==> config.mk <==
export PLATFORM = asap7
export DESIGN_NAME = z2_bus_frontend_flat
export DESIGN_NICKNAME = d
export VERILOG_FILES = /design/src/rtl/z2_bus_frontend_if.sv /design/src/rtl/z2_bus_frontend.sv /design/src/flat_wrapper.sv
export SDC_FILE = /design/constraint.sdc
export NUM_CORES = 1
export LEC_CHECK = 0
export BUFFER_PORTS_ARGS = -buffer_cell BUFx2_ASAP7_75t_R
export CORE_ASPECT_RATIO = 0.8
export CORE_MARGIN = 1.5
export CORE_UTILIZATION = 35
export CORNER = WC
export DETAILED_ROUTE_END_ITERATION = 16
export HOLD_SLACK_MARGIN = 3.0
export SETUP_SLACK_MARGIN = 50.0
export SKIP_LAST_GASP = 1
export SLEW_MARGIN = 20
export SYNTH_ARGS = -nofsm -noshare
export SYNTH_HDL_FRONTEND = slang
export SYNTH_SLANG_ARGS = --single-unit
==> constraint.sdc <==
# times in ps, capacitances in fF
create_clock -name MEMCLK -period 530 [get_ports MEMCLK]
set_input_delay 79.5 -clock MEMCLK [delete_from_list [all_inputs] [get_ports MEMCLK]]
set_output_delay 79.5 -clock MEMCLK [all_outputs]
set_load 1 [all_outputs]
==> src/rtl/z2_bus_frontend_if.sv <==
// Zorro II bus-side signal bundle between the card's bus pins/slaves and the cycle front end.
// The master side drives the raw strobes and slave decode/ready terms; the slave side is the front end.
interface z2_bus_frontend_if;
  logic       AS_n;
  logic       UDS_n;
  logic       LDS_n;
  logic       RW;
  logic       device_hit;
  logic       ack_in;
  logic       as_n_s;
  logic       uds_n_s;
  logic       lds_n_s;
  logic       rw_s;
  logic [1:0] z2_state;
  logic       dtack;
  logic       timeout;
  logic       busy;

  modport master (
    output AS_n, UDS_n, LDS_n, RW, device_hit, ack_in,
    input  as_n_s, uds_n_s, lds_n_s, rw_s, z2_state, dtack, timeout, busy
  );

  modport slave (
    input  AS_n, UDS_n, LDS_n, RW, device_hit, ack_in,
    output as_n_s, uds_n_s, lds_n_s, rw_s, z2_state, dtack, timeout, busy
  );
endinterface

==> src/rtl/z2_bus_frontend.sv <==
// Zorro II / 68000 bus front end: strobe synchronisers, Z2 cycle FSM, registered dtack and
// a watchdog that ends a START/DATA cycle no slave ever acknowledges.
module z2_bus_frontend #(
  parameter int AS_STAGES      = 3,
  parameter int STB_STAGES     = 2,
  parameter int TIMEOUT_CYCLES = 255,
  parameter int TO_WIDTH       = 8
) (
  input  logic              MEMCLK,
  input  logic              RESET,
  z2_bus_frontend_if.slave  bus
);

  localparam logic [1:0] S_IDLE  = 2'd0;
  localparam logic [1:0] S_START = 2'd1;
  localparam logic [1:0] S_DATA  = 2'd2;
  localparam logic [1:0] S_END   = 2'd3;

  localparam logic [TO_WIDTH-1:0] TO_LAST = TO_WIDTH'(TIMEOUT_CYCLES - 1);
  localparam logic [TO_WIDTH-1:0] TO_MAX  = '1;

  logic [AS_STAGES-1:0]  r_as;
  logic [STB_STAGES-1:0] r_uds;
  logic [STB_STAGES-1:0] r_lds;
  logic [STB_STAGES-1:0] r_rw;
  logic [1:0]            r_state;
  logic                  r_dtack;
  logic                  r_timeout;
  logic [TO_WIDTH-1:0]   r_cnt;

  logic w_as_start;
  logic w_as_end;
  logic w_strobe;
  logic w_to_hit;
  logic w_active;

  // Plain shift chains; the whole chain is forced idle-high on reset.
  always_ff @(posedge MEMCLK) begin
    if (RESET) begin
      r_as  <= '1;
      r_uds <= '1;
      r_lds <= '1;
      r_rw  <= '1;
    end else begin
      r_as  <= {r_as[AS_STAGES-2:0],   bus.AS_n};
      r_uds <= {r_uds[STB_STAGES-2:0], bus.UDS_n};
      r_lds <= {r_lds[STB_STAGES-2:0], bus.LDS_n};
      r_rw  <= {r_rw[STB_STAGES-2:0],  bus.RW};
    end
  end

  // Cycle start waits for the deepest tap; end/abort reacts one tap earlier.
  assign w_as_start = r_as[AS_STAGES-1];
  assign w_as_end   = r_as[AS_STAGES-2];
  assign w_strobe   = ~r_uds[STB_STAGES-1] | ~r_lds[STB_STAGES-1];
  assign w_to_hit   = (r_cnt == TO_LAST);
  assign w_active   = (r_state == S_START) || (r_state == S_DATA);

  always_ff @(posedge MEMCLK) begin
    if (RESET) begin
      r_state   <= S_IDLE;
      r_dtack   <= 1'b0;
      r_timeout <= 1'b0;
      r_cnt     <= '0;
    end else begin
      r_timeout <= 1'b0;
      if (w_active) r_cnt <= (r_cnt == TO_MAX) ? r_cnt : r_cnt + 1'b1;
      else          r_cnt <= '0;

      case (r_state)
        S_IDLE: begin
          r_dtack <= 1'b0;
          if (!w_as_start && bus.device_hit) r_state <= S_START;
        end
        S_START, S_DATA: begin
          // Master abort beats the watchdog, which beats a normal advance.
          if (w_as_end) begin
            r_state <= S_IDLE;
          end else if (w_to_hit) begin
            r_state   <= S_END;
            r_timeout <= 1'b1;
          end else if (r_state == S_START) begin
            if (w_strobe) r_state <= S_DATA;
          end else if (bus.ack_in) begin
            r_dtack <= 1'b1;
            r_state <= S_END;
          end
        end
        S_END: begin
          if (w_as_end) begin
            r_dtack <= 1'b0;
            r_state <= S_IDLE;
          end
        end
        default: r_state <= S_IDLE;
      endcase
    end
  end

  assign bus.as_n_s   = w_as_end;
  assign bus.uds_n_s  = r_uds[STB_STAGES-1];
  assign bus.lds_n_s  = r_lds[STB_STAGES-1];
  assign bus.rw_s     = r_rw[STB_STAGES-1];
  assign bus.z2_state = r_state;
  assign bus.dtack    = r_dtack;
  assign bus.timeout  = r_timeout;
  assign bus.busy     = (r_state != S_IDLE);

endmodule

==> src/flat_wrapper.sv <==
// flat-port wrapper written by rule: the top's interface ports become plain ports
module z2_bus_frontend_flat 
#(
  parameter int AS_STAGES      = 3,
  parameter int STB_STAGES     = 2,
  parameter int TIMEOUT_CYCLES = 255,
  parameter int TO_WIDTH       = 8
)
  (MEMCLK, RESET, bus_AS_n, bus_UDS_n, bus_LDS_n, bus_RW, bus_device_hit, bus_ack_in, bus_as_n_s, bus_uds_n_s, bus_lds_n_s, bus_rw_s, bus_z2_state, bus_dtack, bus_timeout, bus_busy);
  z2_bus_frontend_if bus_i ();
  input  logic MEMCLK;
  input  logic RESET;
  input wire logic [$bits(bus_i.AS_n)-1:0] bus_AS_n;
  input wire logic [$bits(bus_i.UDS_n)-1:0] bus_UDS_n;
  input wire logic [$bits(bus_i.LDS_n)-1:0] bus_LDS_n;
  input wire logic [$bits(bus_i.RW)-1:0] bus_RW;
  input wire logic [$bits(bus_i.device_hit)-1:0] bus_device_hit;
  input wire logic [$bits(bus_i.ack_in)-1:0] bus_ack_in;
  output wire logic [$bits(bus_i.as_n_s)-1:0] bus_as_n_s;
  output wire logic [$bits(bus_i.uds_n_s)-1:0] bus_uds_n_s;
  output wire logic [$bits(bus_i.lds_n_s)-1:0] bus_lds_n_s;
  output wire logic [$bits(bus_i.rw_s)-1:0] bus_rw_s;
  output wire logic [$bits(bus_i.z2_state)-1:0] bus_z2_state;
  output wire logic [$bits(bus_i.dtack)-1:0] bus_dtack;
  output wire logic [$bits(bus_i.timeout)-1:0] bus_timeout;
  output wire logic [$bits(bus_i.busy)-1:0] bus_busy;
  assign bus_i.AS_n = bus_AS_n;
  assign bus_i.UDS_n = bus_UDS_n;
  assign bus_i.LDS_n = bus_LDS_n;
  assign bus_i.RW = bus_RW;
  assign bus_i.device_hit = bus_device_hit;
  assign bus_i.ack_in = bus_ack_in;
  assign bus_as_n_s = bus_i.as_n_s;
  assign bus_uds_n_s = bus_i.uds_n_s;
  assign bus_lds_n_s = bus_i.lds_n_s;
  assign bus_rw_s = bus_i.rw_s;
  assign bus_z2_state = bus_i.z2_state;
  assign bus_dtack = bus_i.dtack;
  assign bus_timeout = bus_i.timeout;
  assign bus_busy = bus_i.busy;
  z2_bus_frontend #(.AS_STAGES(AS_STAGES), .STB_STAGES(STB_STAGES), .TIMEOUT_CYCLES(TIMEOUT_CYCLES), .TO_WIDTH(TO_WIDTH)) u_core (.MEMCLK(MEMCLK), .RESET(RESET), .bus(bus_i));
endmodule
After elaboration in Yosys (flattened, before gate mapping)
Cells that the tools add are included.
Storage, ports and cells
  bits in registers: 21
Operators by class
  bitwise logic cells: 5
  equality and inequality tests: 13
  add/subtract/negate cells: 1
  reductions and logical operators: 10
  multiplexer cells: 15
Operators with widths (count)
  $eq A8 B8 Y1 const B: 2
  $mux W2: 7
  $ne A5 B2 Y1 const B: 2
  $add A8 B1 Y8 const B: 1
  $ne A2 B2 Y1 const B: 4
  $mux W1: 6
  $pmux W2 S3: 1
  $reduce_and A5 Y1: 1
  $eq A2 B2 Y1 const B: 2
  $ne A2 B1 Y1 const B: 2
  $not A1 Y1: 4
  $reduce_and A4 Y1: 1
  $reduce_or A2 Y1: 2
  $pmux W1 S3: 1
  $reduce_or A3 Y1: 1
  $eq A2 B1 Y1 const B: 1
  $logic_not A2 Y1: 1
  $reduce_bool A2 Y1: 1
  $logic_and A1 B1 Y1: 1
  $logic_not A1 Y1: 1
  $logic_or A1 B1 Y1: 1
  $or A1 B1 Y1: 1

Longest topological paths before layout
Gate-level depths: netlist of run 1.
  word-level depth: 7
  gate-level depth with buffers: 6

Least setup slack after synthesis of run 1
Ideal clock, no wire load.
  path type: register -> register
  from: register u_core.r_cnt[3]
  to: register u_core.r_cnt[6]
  stages on the path, launching flop included: 5
  path buffers: 1
  path slack: 174.2 ps
  arrival time: 347.5 ps
  setup time: 8.2 ps
  cells stage by stage: DFFHQNx1 OR5x1 OR4x2 OA211x2 BUFx3
Between the ends
  word-level cells in the longest chain between the ends: 1
Ends and longest elaborated chain
  from (decl): RTL line z2_bus_frontend.sv:29  | logic [TO_WIDTH-1:0] r_cnt;
  from (signal assigned): RTL line z2_bus_frontend.sv:67  | if (w_active) r_cnt <= (r_cnt == TO_MAX) ? r_cnt : r_cnt + 1'b1;
  $add A8 B1 Y8 / $eq A8 B8 Y1 (equally long branches): RTL line z2_bus_frontend.sv:67
Parallel ways exist; a longest one is shown, timed or not.
A chain may end at the register's enable or synchronous reset.

Final worst setup path of run 1
  from: register u_core.r_state[0] (netlist: u_core.bus.z2_state[0])
  to: output port bus_busy
Between the ends
  word-level cells in the longest chain between the ends: 1
Ends and longest elaborated chain
  from (decl): RTL line z2_bus_frontend.sv:26  | logic [1:0] r_state;
  from (signal assigned): RTL line z2_bus_frontend.sv:61  | r_state <= S_IDLE;
  from (signal assigned): RTL line z2_bus_frontend.sv:73  | if (!w_as_start && bus.device_hit) r_state <= S_START;
  from (signal assigned): RTL line z2_bus_frontend.sv:78  | r_state <= S_IDLE;
  $reduce_bool A2 Y1: RTL line z2_bus_frontend.sv:107  | assign bus.busy = (r_state != S_IDLE);
  to (decl): RTL line flat_wrapper.sv:26  | output wire logic [$bits(bus_i.busy)-1:0] bus_busy;
No other way between the ends.

==> run metrics, run 1 <==
status=complete, no violations; Max-Cap Viols=0; Critical Path AT=319 ps; RSZ-0062 raised after global routing=false; Flop pwr share=0.492; Clock Tree Root=BUFx2; total number of vias=882; Final min period=398.5 ps; Layout Utilization=0.4126; core footprint=41.03 um^2; nets=131; ant diodes=0; syn_nets=120; htree depth=1; Skew-Pair Late Insertion Delay=73 ps; post_cts resized=0; CTS tree=done; Max Fclk=2509 MHz; first-pass GRT wire length=371 um; Seq/Total Area, Yosys=0.4146; wire length per cell=1.293 um; CP Class=reg2out; setup_tns=0 ps; Filler cells=206; total wire length=212 um; max-slew violation count=0; maximum clock path buffer count=2; Worst path slowest cell=DFFHQNx1; Synth warnings=1; compound-gate portion of the synthesized area=0.1649; worst-margin pin slew=136.2 ps; Detailed Place HPWL=169 um; initial DRC count=9; CP Launch Type=register; placement row count=21; hold buffers post-CTS=0; simple-gate portion of the synthesized area=0.2942; PD cells=4909 nW/um^2; CP endpoint kind=output port; post-route ant nets=0; gpl congestion=0.4738; period utilization=0.7520; final std cells w/o fill=164; clk_skew=8.575 ps; # setup viols final=0; Initial Util=0.3600; CTS Buf Count=3; Post-CTS Setup Inserts=0; Int Pwr=0.00006371 W; layout cell share with drive strength beyond 1=0.4016; XOR/XNOR Fraction of Synth Area=0.02172; Req. time, crit path=451 ps; Pwr Total=0.00008309 W; chip height=8.810 um; Pleak=197.2 nW; Psw=0.00001918 W; GRT Util Overall=0.03121; Die Wd=10.26 um; Final Hold Violating Endpoints=0; Gate power share=0.131; Port-buffer cells=16; DRC viols=0; Overflow after GRT=0; post-synthesis register bit count=21; Worst VDD drop=1269 uV; vias in the first global route=820; post-synthesis cell type count=28; top_reg_cell synth=DFFHQNx1; pin count of the biggest net entering global routing=14; die area=90.41 um^2; CP peak stage delay=140 ps; Pre-Repair DR Iteration Count=2; Mapped Area=14.77 um^2; adder-cell area share of the yosys netlist=0; CP Max Fanout=10; Sw Share=0.2309; Post-Synthesis Cells=112; CP cell instances=AND2x2, INVx1, BUFx2; Synth Area per Inst=0.1319 um^2; Clock power frac=0.377; Via density=5.378; main combinational cell family by area after synthesis=simple AND/OR/NAND/NOR gates; IO Count=17; Reg clk slew, reported paths=62 ps; Synth async-reset ratio=0; Syn-to-layout area delta=14.61%; # clock sinks=21; Hold Path Class=in2reg; Max transition margin=0.5744; DP Cell Count=160
-- cells in the mapped netlist (2+ instances only) --
library cell   n  area (um^2)
NOR2x1         8       0.6998
OR5x1          2       0.2333
BUFx2          7       0.5103
DFFHQNx1      21        6.124
AOI22x1        2       0.2916
OR3x1          4       0.3499
OA211x2        5       0.5832
BUFx6f         2       0.2916
OA31x2         2       0.4374
OA21x2         3       0.3062
OR4x1          2       0.2041
AND5x1         2       0.2333
OR2x2         10       0.8748
INVx1         15       0.6561
AND3x1         2       0.1750
AND2x2         4       0.3499
NAND2x1       10       0.8748
-- flip-flops by register name, summed over array words and instances, names as in the netlist --
name                 count
u_core.bus.timeout       1
u_core.r_uds             2
u_core.bus.z2_state      2
u_core.r_as              3
u_core.r_cnt             8
u_core.bus.dtack         1
u_core.r_rw              2
u_core.r_lds             2
-- logic make-up (layout without fill, tap and decap cells) --
family	Yosys count	after routing
simple gates	47	47
buf+inv	25	35
flops	21	21
compound gates	17	17
xor+xnor	2	2
-- placed cells by master (no fill, tap or decap) --
master / instances
OR4x2: 1
AND5x1: 2
BUFx2: 19
INVx1: 15
XNOR2x2: 1
OR4x1: 2
AOI211x1: 1
OR3x1: 4
BUFx24: 1
AND4x1: 1
OR2x2: 10
OR5x1: 2
XOR2x2: 1
AO211x2: 1
OA211x2: 5
AND3x1: 2
OAI21x1: 1
AND2x2: 4
AOI22x1: 2
OA31x2: 2
OA21x2: 3
OR5x2: 1
NOR2x1: 8
AOI221x1: 1
NAND2x1: 10
AO21x1: 1
DFFHQNx1: 21
-- path summary, 6_finish.rpt --
kind,from,to,slack (ps),depth (start not counted)
worst min-delay path,bus_RW,u_core.r_rw[0],31,2
worst max-delay path,u_core.bus.z2_state[0],bus_busy,131,3
worst min register to register,u_core.r_lds[0],u_core.r_lds[1],66,1
worst max register to register,u_core.r_cnt[3],u_core.bus.z2_state[1],166,4
-- per-stage QoR --
| stage | hold WS [ps] | worst slack [ps] | instance area [um^2] |
|---|---|---|---|
| after CTS | 29.33 | 128.8 | 16.93 |
| after global routing | 25.45 | 115.5 | 16.93 |
| after global placement | 67.88 | 180.1 | 16.27 |
| final | 30.94 | 131.5 | 16.93 |
| after floorplan | 67.36 | 174.2 | 14.77 |
| after detailed placement | 68.05 | 178.5 | 16.27 |
-- routing by layer --
metal / up-vias / wire, um / global-route usage
M6: 0 / 0 / 0
M3: 36 / 89 / 0.05475
M4: 10 / 20 / 0.01780
M1: 389 / - / -
M2: 447 / 95 / 0.06898
M5: 0 / 7 / 0.01213
M7: - / 0 / 0
-- critical path, delay by kind of cell, from the launching register on --
kind / cells / cell delay (ps)
DFF: 1 / 140
buffers and inverters: 2 / 43
and+or+nand+nor: 1 / 66
-- final cells by class --
cell class	instances	area [um^2]	share of cell area
timing repair buffer	16	1.166	0.06891
sequential	21	6.124	0.3618
multi-input combinational	66	7.100	0.4195
clock buffer	4	0.6561	0.03876
inverter	15	0.6561	0.03876
tap	42	1.225	0.07235
-- power groups by stage --
stage               Combinational [W]  Sequential [W]  Clock [W]
floorplan                   0.0000102       0.0000409          0
global placement            0.0000110       0.0000424          0
detailed placement          0.0000110       0.0000424          0
CTS                         0.0000110       0.0000409  0.0000318
global route                0.0000116       0.0000411  0.0000328
finish                      0.0000109       0.0000409  0.0000314
No activity file was read; power rests on OpenSTA's default activity.
==> run 2, diff against run 1 <==
clock period = 390 ps   (was 530 ps; I/O delays follow)
==> run 2 against run 1 <==
Worst setup slack got worse by 77 ps. Die area unchanged. Sequential cell count unchanged. Routed wire length increased by 17%. Register-to-register slack got worse by 110 ps. Largest power group unchanged. Hold slack got worse by 19 ps. Non-clock buffer count increased by 21.
==> run metrics, run 2 (synthesized netlist as in run 1, its figures left out) <==
Pleak=232.7 nW; clk_skew=6.701 ps; wire length per cell=1.335 um; CP endpoint kind=register; worst slack at placement=43.31 ps; CP cell instances=OR4x1, OR5x2, AOI211x1, AO211x2; DR WL M4=13 um; post-route ant nets=0; first-pass GRT wire length=418 um; Overflow after GRT=0; Syn-to-layout area delta=25.96%; hold path depth=2; Max transition margin=0.7093; ant diodes=0; CP peak stage delay=109 ps; die area=90.41 um^2; most common cell after layout, fill and taps aside=BUFx2; Req. time, crit path=445 ps; highest-count cells in the layout ignoring fill and taps=BUFx2 (36), DFFHQNx1 (19), INVx1 (15); placement row count=21; Largest Register=u_core.r_cnt; gpl congestion=0.4752; Clock Tree Root=BUFx2; layout cell share with drive strength beyond 1=0.5035; total number of vias=1043; period utilization=0.8607; max-slew violation count=0; Max Fclk=2979 MHz; # setup viols final=0; status=complete, no violations; vias in the first global route=991; PD cells=6343 nW/um^2; Hold Path Class=in2reg; chip height=8.810 um; core footprint=41.03 um^2; Skew-Pair Late Insertion Delay=72 ps; Pre-Repair DR Iteration Count=3; Port-buffer cells=16; total wire length=247 um; Largest register FFs=8; CP Max Fanout=5; Reg2Reg Setup Slack=54 ps; GRT Util Overall=0.03525; Reg clk slew, reported paths=59 ps; CP Class=reg2reg; Max-Cap Viols=0; M3 WL=127 um; final worst slack=54.31 ps; CTS tree=done; hold buffers post-CTS=0; worst-margin pin slew=93.04 ps; Initial Util=0.3600; Final min period=335.7 ps; IO Count=17; RSZ-0062 raised after global routing=true; WL M2=98 um; Worst path slowest cell=DFFHQNx1; Buf/Inv on CP=0; largest registers=u_core.r_cnt x8, u_core.r_as x3; Die Wd=10.26 um; initial DRC count=17; CTS Buf Count=3; pin count of the biggest net entering global routing=14; Filler cells=207; DRC viols=0; Final Hold Violating Endpoints=0; setup_tns=0 ps; Critical Path AT=391 ps; nets=152; Reg2Reg Depth=4; CP Launch Type=register; Crit path depth=4; crit-path leading delay family=simple AND/OR/NAND/NOR gates; Worst VDD drop=1643 uV; Detailed Place HPWL=177.2 um; # clock sinks=21; maximum clock path buffer count=2; Via density=5.638; htree depth=1
## run 2: changes by cell type in the layout (fill, tap and decap cells not counted), sizes merged
cell | before | now
BUF | 20 | 41
## run 2: worst paths after layout
kind / startpoint / endpoint
setup / recovery: u_core.r_cnt[4] / u_core.bus.z2_state[1]
hold / removal: bus_UDS_n / u_core.r_uds[0]
setup reg to reg: u_core.r_cnt[4] / u_core.bus.z2_state[1]
hold reg to reg: u_core.r_uds[0] / u_core.r_uds[1]
## run 2: what timing repair did
action | 4_1_cts | 5_1_grt
setup buffers | 13 | 4
pin swaps | 0 | 5
setup endpoints to repair | 9 | 7
gates resized for setup | 2 | 2
## run 2: final cells by class
class                      count  area (um^2)  share of cell area
multi-input combinational     66        7.159              0.3848
timing repair buffer          37        2.756              0.1481
tap                           42        1.225             0.06583
clock buffer                   4       0.6561             0.03527
inverter                      15       0.6561             0.03527
sequential                    21        6.153              0.3307
## run 2: report_power, final
part	internal (W)	total, W	switching, W
combinational	0.0000116	0.0000217	0.0000100
clock	0.0000263	0.0000426	0.0000163
sequential	0.0000525	0.0000537	0.00000114
total	0.0000904	0.000118	0.0000274
## run 2: metrics by stage
step                      instance area (um^2)  std cells  total power, W  hold slack, ps  utilization
after floorplan                          14.81        112      0.00006938           67.36            -
after global placement                   16.56        164      0.00007321           67.41       0.4037
after detailed placement                 16.56        164      0.00007334           67.75       0.4037
after CTS                                18.23        181       0.0001172           9.442       0.4442
after global routing                     18.60        185       0.0001216           4.594       0.4534
final                                    18.60        185       0.0001180           11.90       0.4534
## run 2: metal layers
metal,share of wire,GRT usage,vias to the layer above
M6,0,0,0
M2,0.40,0.06955,563
M7,0,0,-
M5,0.032,0.01539,0
M4,0.053,0.01346,11
M1,-,-,431
M3,0.51,0.07346,38
==> run 3, diff against run 2 <==
--- a/config.mk
+++ b/config.mk
@@ -13,5 +13,5 @@
 export DETAILED_ROUTE_END_ITERATION = 16
 export HOLD_SLACK_MARGIN = 3.0
-export SETUP_SLACK_MARGIN = 50.0
+export SETUP_SLACK_MARGIN = 30.0
 export SKIP_LAST_GASP = 1
 export SLEW_MARGIN = 20
==> constraint.sdc (replaced) <==
# times in ps, capacitances in fF
create_clock -name MEMCLK -period 390 [get_ports MEMCLK]
set_input_delay 78 -clock MEMCLK [delete_from_list [all_inputs] [get_ports MEMCLK]]
set_output_delay 78 -clock MEMCLK [all_outputs]
set_load 1 [all_outputs]
==> run 3 against run 2 <==
Die area stayed put. Clock power about the same. Register-to-register slack got worse by 16 ps. Combinational power is 2% higher. Non-clock buffer count is 3 lower. Via count is 4.4% lower. Worst setup slack worse by 18 ps. Sequential cell count unchanged. Final cell count down 1.6%. First-iteration DRC count is 24% higher. Critical path depth shrank 1. Total power grew 0.54%.
==> run metrics, run 3 (synthesized netlist as in run 1, its figures left out) <==
worst-margin pin slew=94.96 ps; Filler cells=208; Final Hold Violating Endpoints=0; CP Class=reg2out; CP cell instances=AND2x4, INVx1, BUFx3; Critical Path AT=275 ps; Syn-to-layout area delta=24.38%; wire length per cell=1.379 um; status=complete, no violations; placed inst area=16.49 um^2; Sw Share=0.2338; max-slew violation count=0; Initial Util=0.3600; Pleak=226.5 nW; placement row count=21; chip height=8.810 um; Clock Tree Root=BUFx2; CP Launch Type=register; IO Count=17; initial DRC count=21; Clock power frac=0.360; Max-Cap Viols=0; total number of vias=997; layout cell share with drive strength beyond 1=0.4929; total wire length=251 um; Worst VDD drop=1761 uV; Register Area=6.153 um^2; GRT Util Overall=0.03407; CP endpoint kind=output port; Die Wd=10.26 um; Detailed Place HPWL=173.4 um; Overflow after GRT=0; Worst path slowest cell=DFFHQNx2; Largest register FFs=8; post-route cell area=18.37 um^2; Reg clk slew, reported paths=61 ps; pin count of the biggest net entering global routing=14; largest registers=u_core.r_cnt x8, u_core.r_as x3; CP Max Fanout=5; crit-path leading delay family=flip-flops; clk_skew=7.815 ps; htree depth=1; Port-buffer cells=16; maximum clock path buffer count=2; most common cell after layout, fill and taps aside=BUFx2; period utilization=0.9061; post-route ant nets=0; first-pass GRT wire length=406 um; CTS Buf Count=3; Psw=0.00002774 W; Flop pwr share=0.454; Buf/Inv on CP=2; # setup viols final=0; Skew-Pair Late Insertion Delay=72 ps; Max Fclk=2830 MHz; CTS tree=done; Gate power share=0.186; ant diodes=0; Int Pwr=0.00009067 W; Via density=5.478; worst slack at placement=40.86 ps; Largest Register=u_core.r_cnt; multi-input logic area=7.159 um^2; # clock sinks=21; die area=90.41 um^2; Hold Path Class=in2reg; Pwr Total=0.0001186 W; Max transition margin=0.7033; highest-count cells in the layout ignoring fill and taps=BUFx2 (34), DFFHQNx1 (19), INVx1 (15); PD cells=6458 nW/um^2; core footprint=41.03 um^2; vias in the first global route=929; setup_tns=0 ps; Final min period=353.4 ps; CP peak stage delay=121 ps; final worst slack=36.63 ps; gpl congestion=0.4940; DRC viols=0; Layout Utilization=0.4478; nets=149; Req. time, crit path=312 ps; RSZ-0062 raised after global routing=true; Pre-Repair DR Iteration Count=3
run 3: changes by cell type in the layout (fill, tap and decap cells not counted), sizes merged:
cell,previous run,this run
BUF,41,38
run 3: repair_timing:
| action | in CTS | in global routing |
|---|---|---|
| setup buffers | 5 | 10 |
| hold buffers | 0 | 0 |
| resized for setup | 2 | 2 |
| endpoints found under the hold margin | 0 | 0 |
| endpoints found under the setup margin | 3 | 6 |
| pin swaps | 0 | 1 |
| gates cloned | 0 | 0 |
run 3: power by group through the flow:
stage | registers (W) | logic [W] | clock network (W)
2_1_floorplan | 0.0000555 | 0.0000139 | 0
3_3_place_gp | 0.0000573 | 0.0000157 | 0
3_5_place_dp | 0.0000574 | 0.0000158 | 0
4_1_cts | 0.0000541 | 0.0000190 | 0.0000433
5_1_grt | 0.0000541 | 0.0000231 | 0.0000448
6_report | 0.0000539 | 0.0000221 | 0.0000427
run 3: per-layer routing:
layer / up-vias / part of all wire / routed length [um] / global-route usage
M6: 0 / 0 / 0 / 0
M7: - / 0 / 0 / 0
M5: 0 / 0.024 / 6 / 0.01259
M3: 40 / 0.46 / 116 / 0.06202
M1: 425 / - / - / -
M2: 522 / 0.44 / 110 / 0.07553
M4: 10 / 0.068 / 17 / 0.01693
run 3: worst paths after layout:
check	slack (ps)	end	startpoint	cells after the start
worst min-delay path	32	u_core.r_rw[0]	bus_RW	2
worst max register to register	38	u_core.bus.z2_state[1]	u_core.r_cnt[4]	4
worst max-delay path	37	bus_busy	u_core.bus.z2_state[1]	3
worst min register to register	67	u_core.r_as[1]	u_core.r_as[0]	1
run 3: layout make-up:
type	count	area share
Clock buffer	4	0.03571
Sequential cell	21	0.3349
Tap cell	42	0.06667
Timing Repair Buffer	34	0.1373
Inverter	15	0.03571
Multi-Input combinational cell	66	0.3897
run 3: through the flow:
step | cells | hold slack [ps]
2_1_floorplan | 112 | 67.36
3_3_place_gp | 163 | 67.53
3_5_place_dp | 163 | 68.33
4_1_cts | 172 | 29.08
5_1_grt | 182 | 25.74
6_report | 182 | 31.92
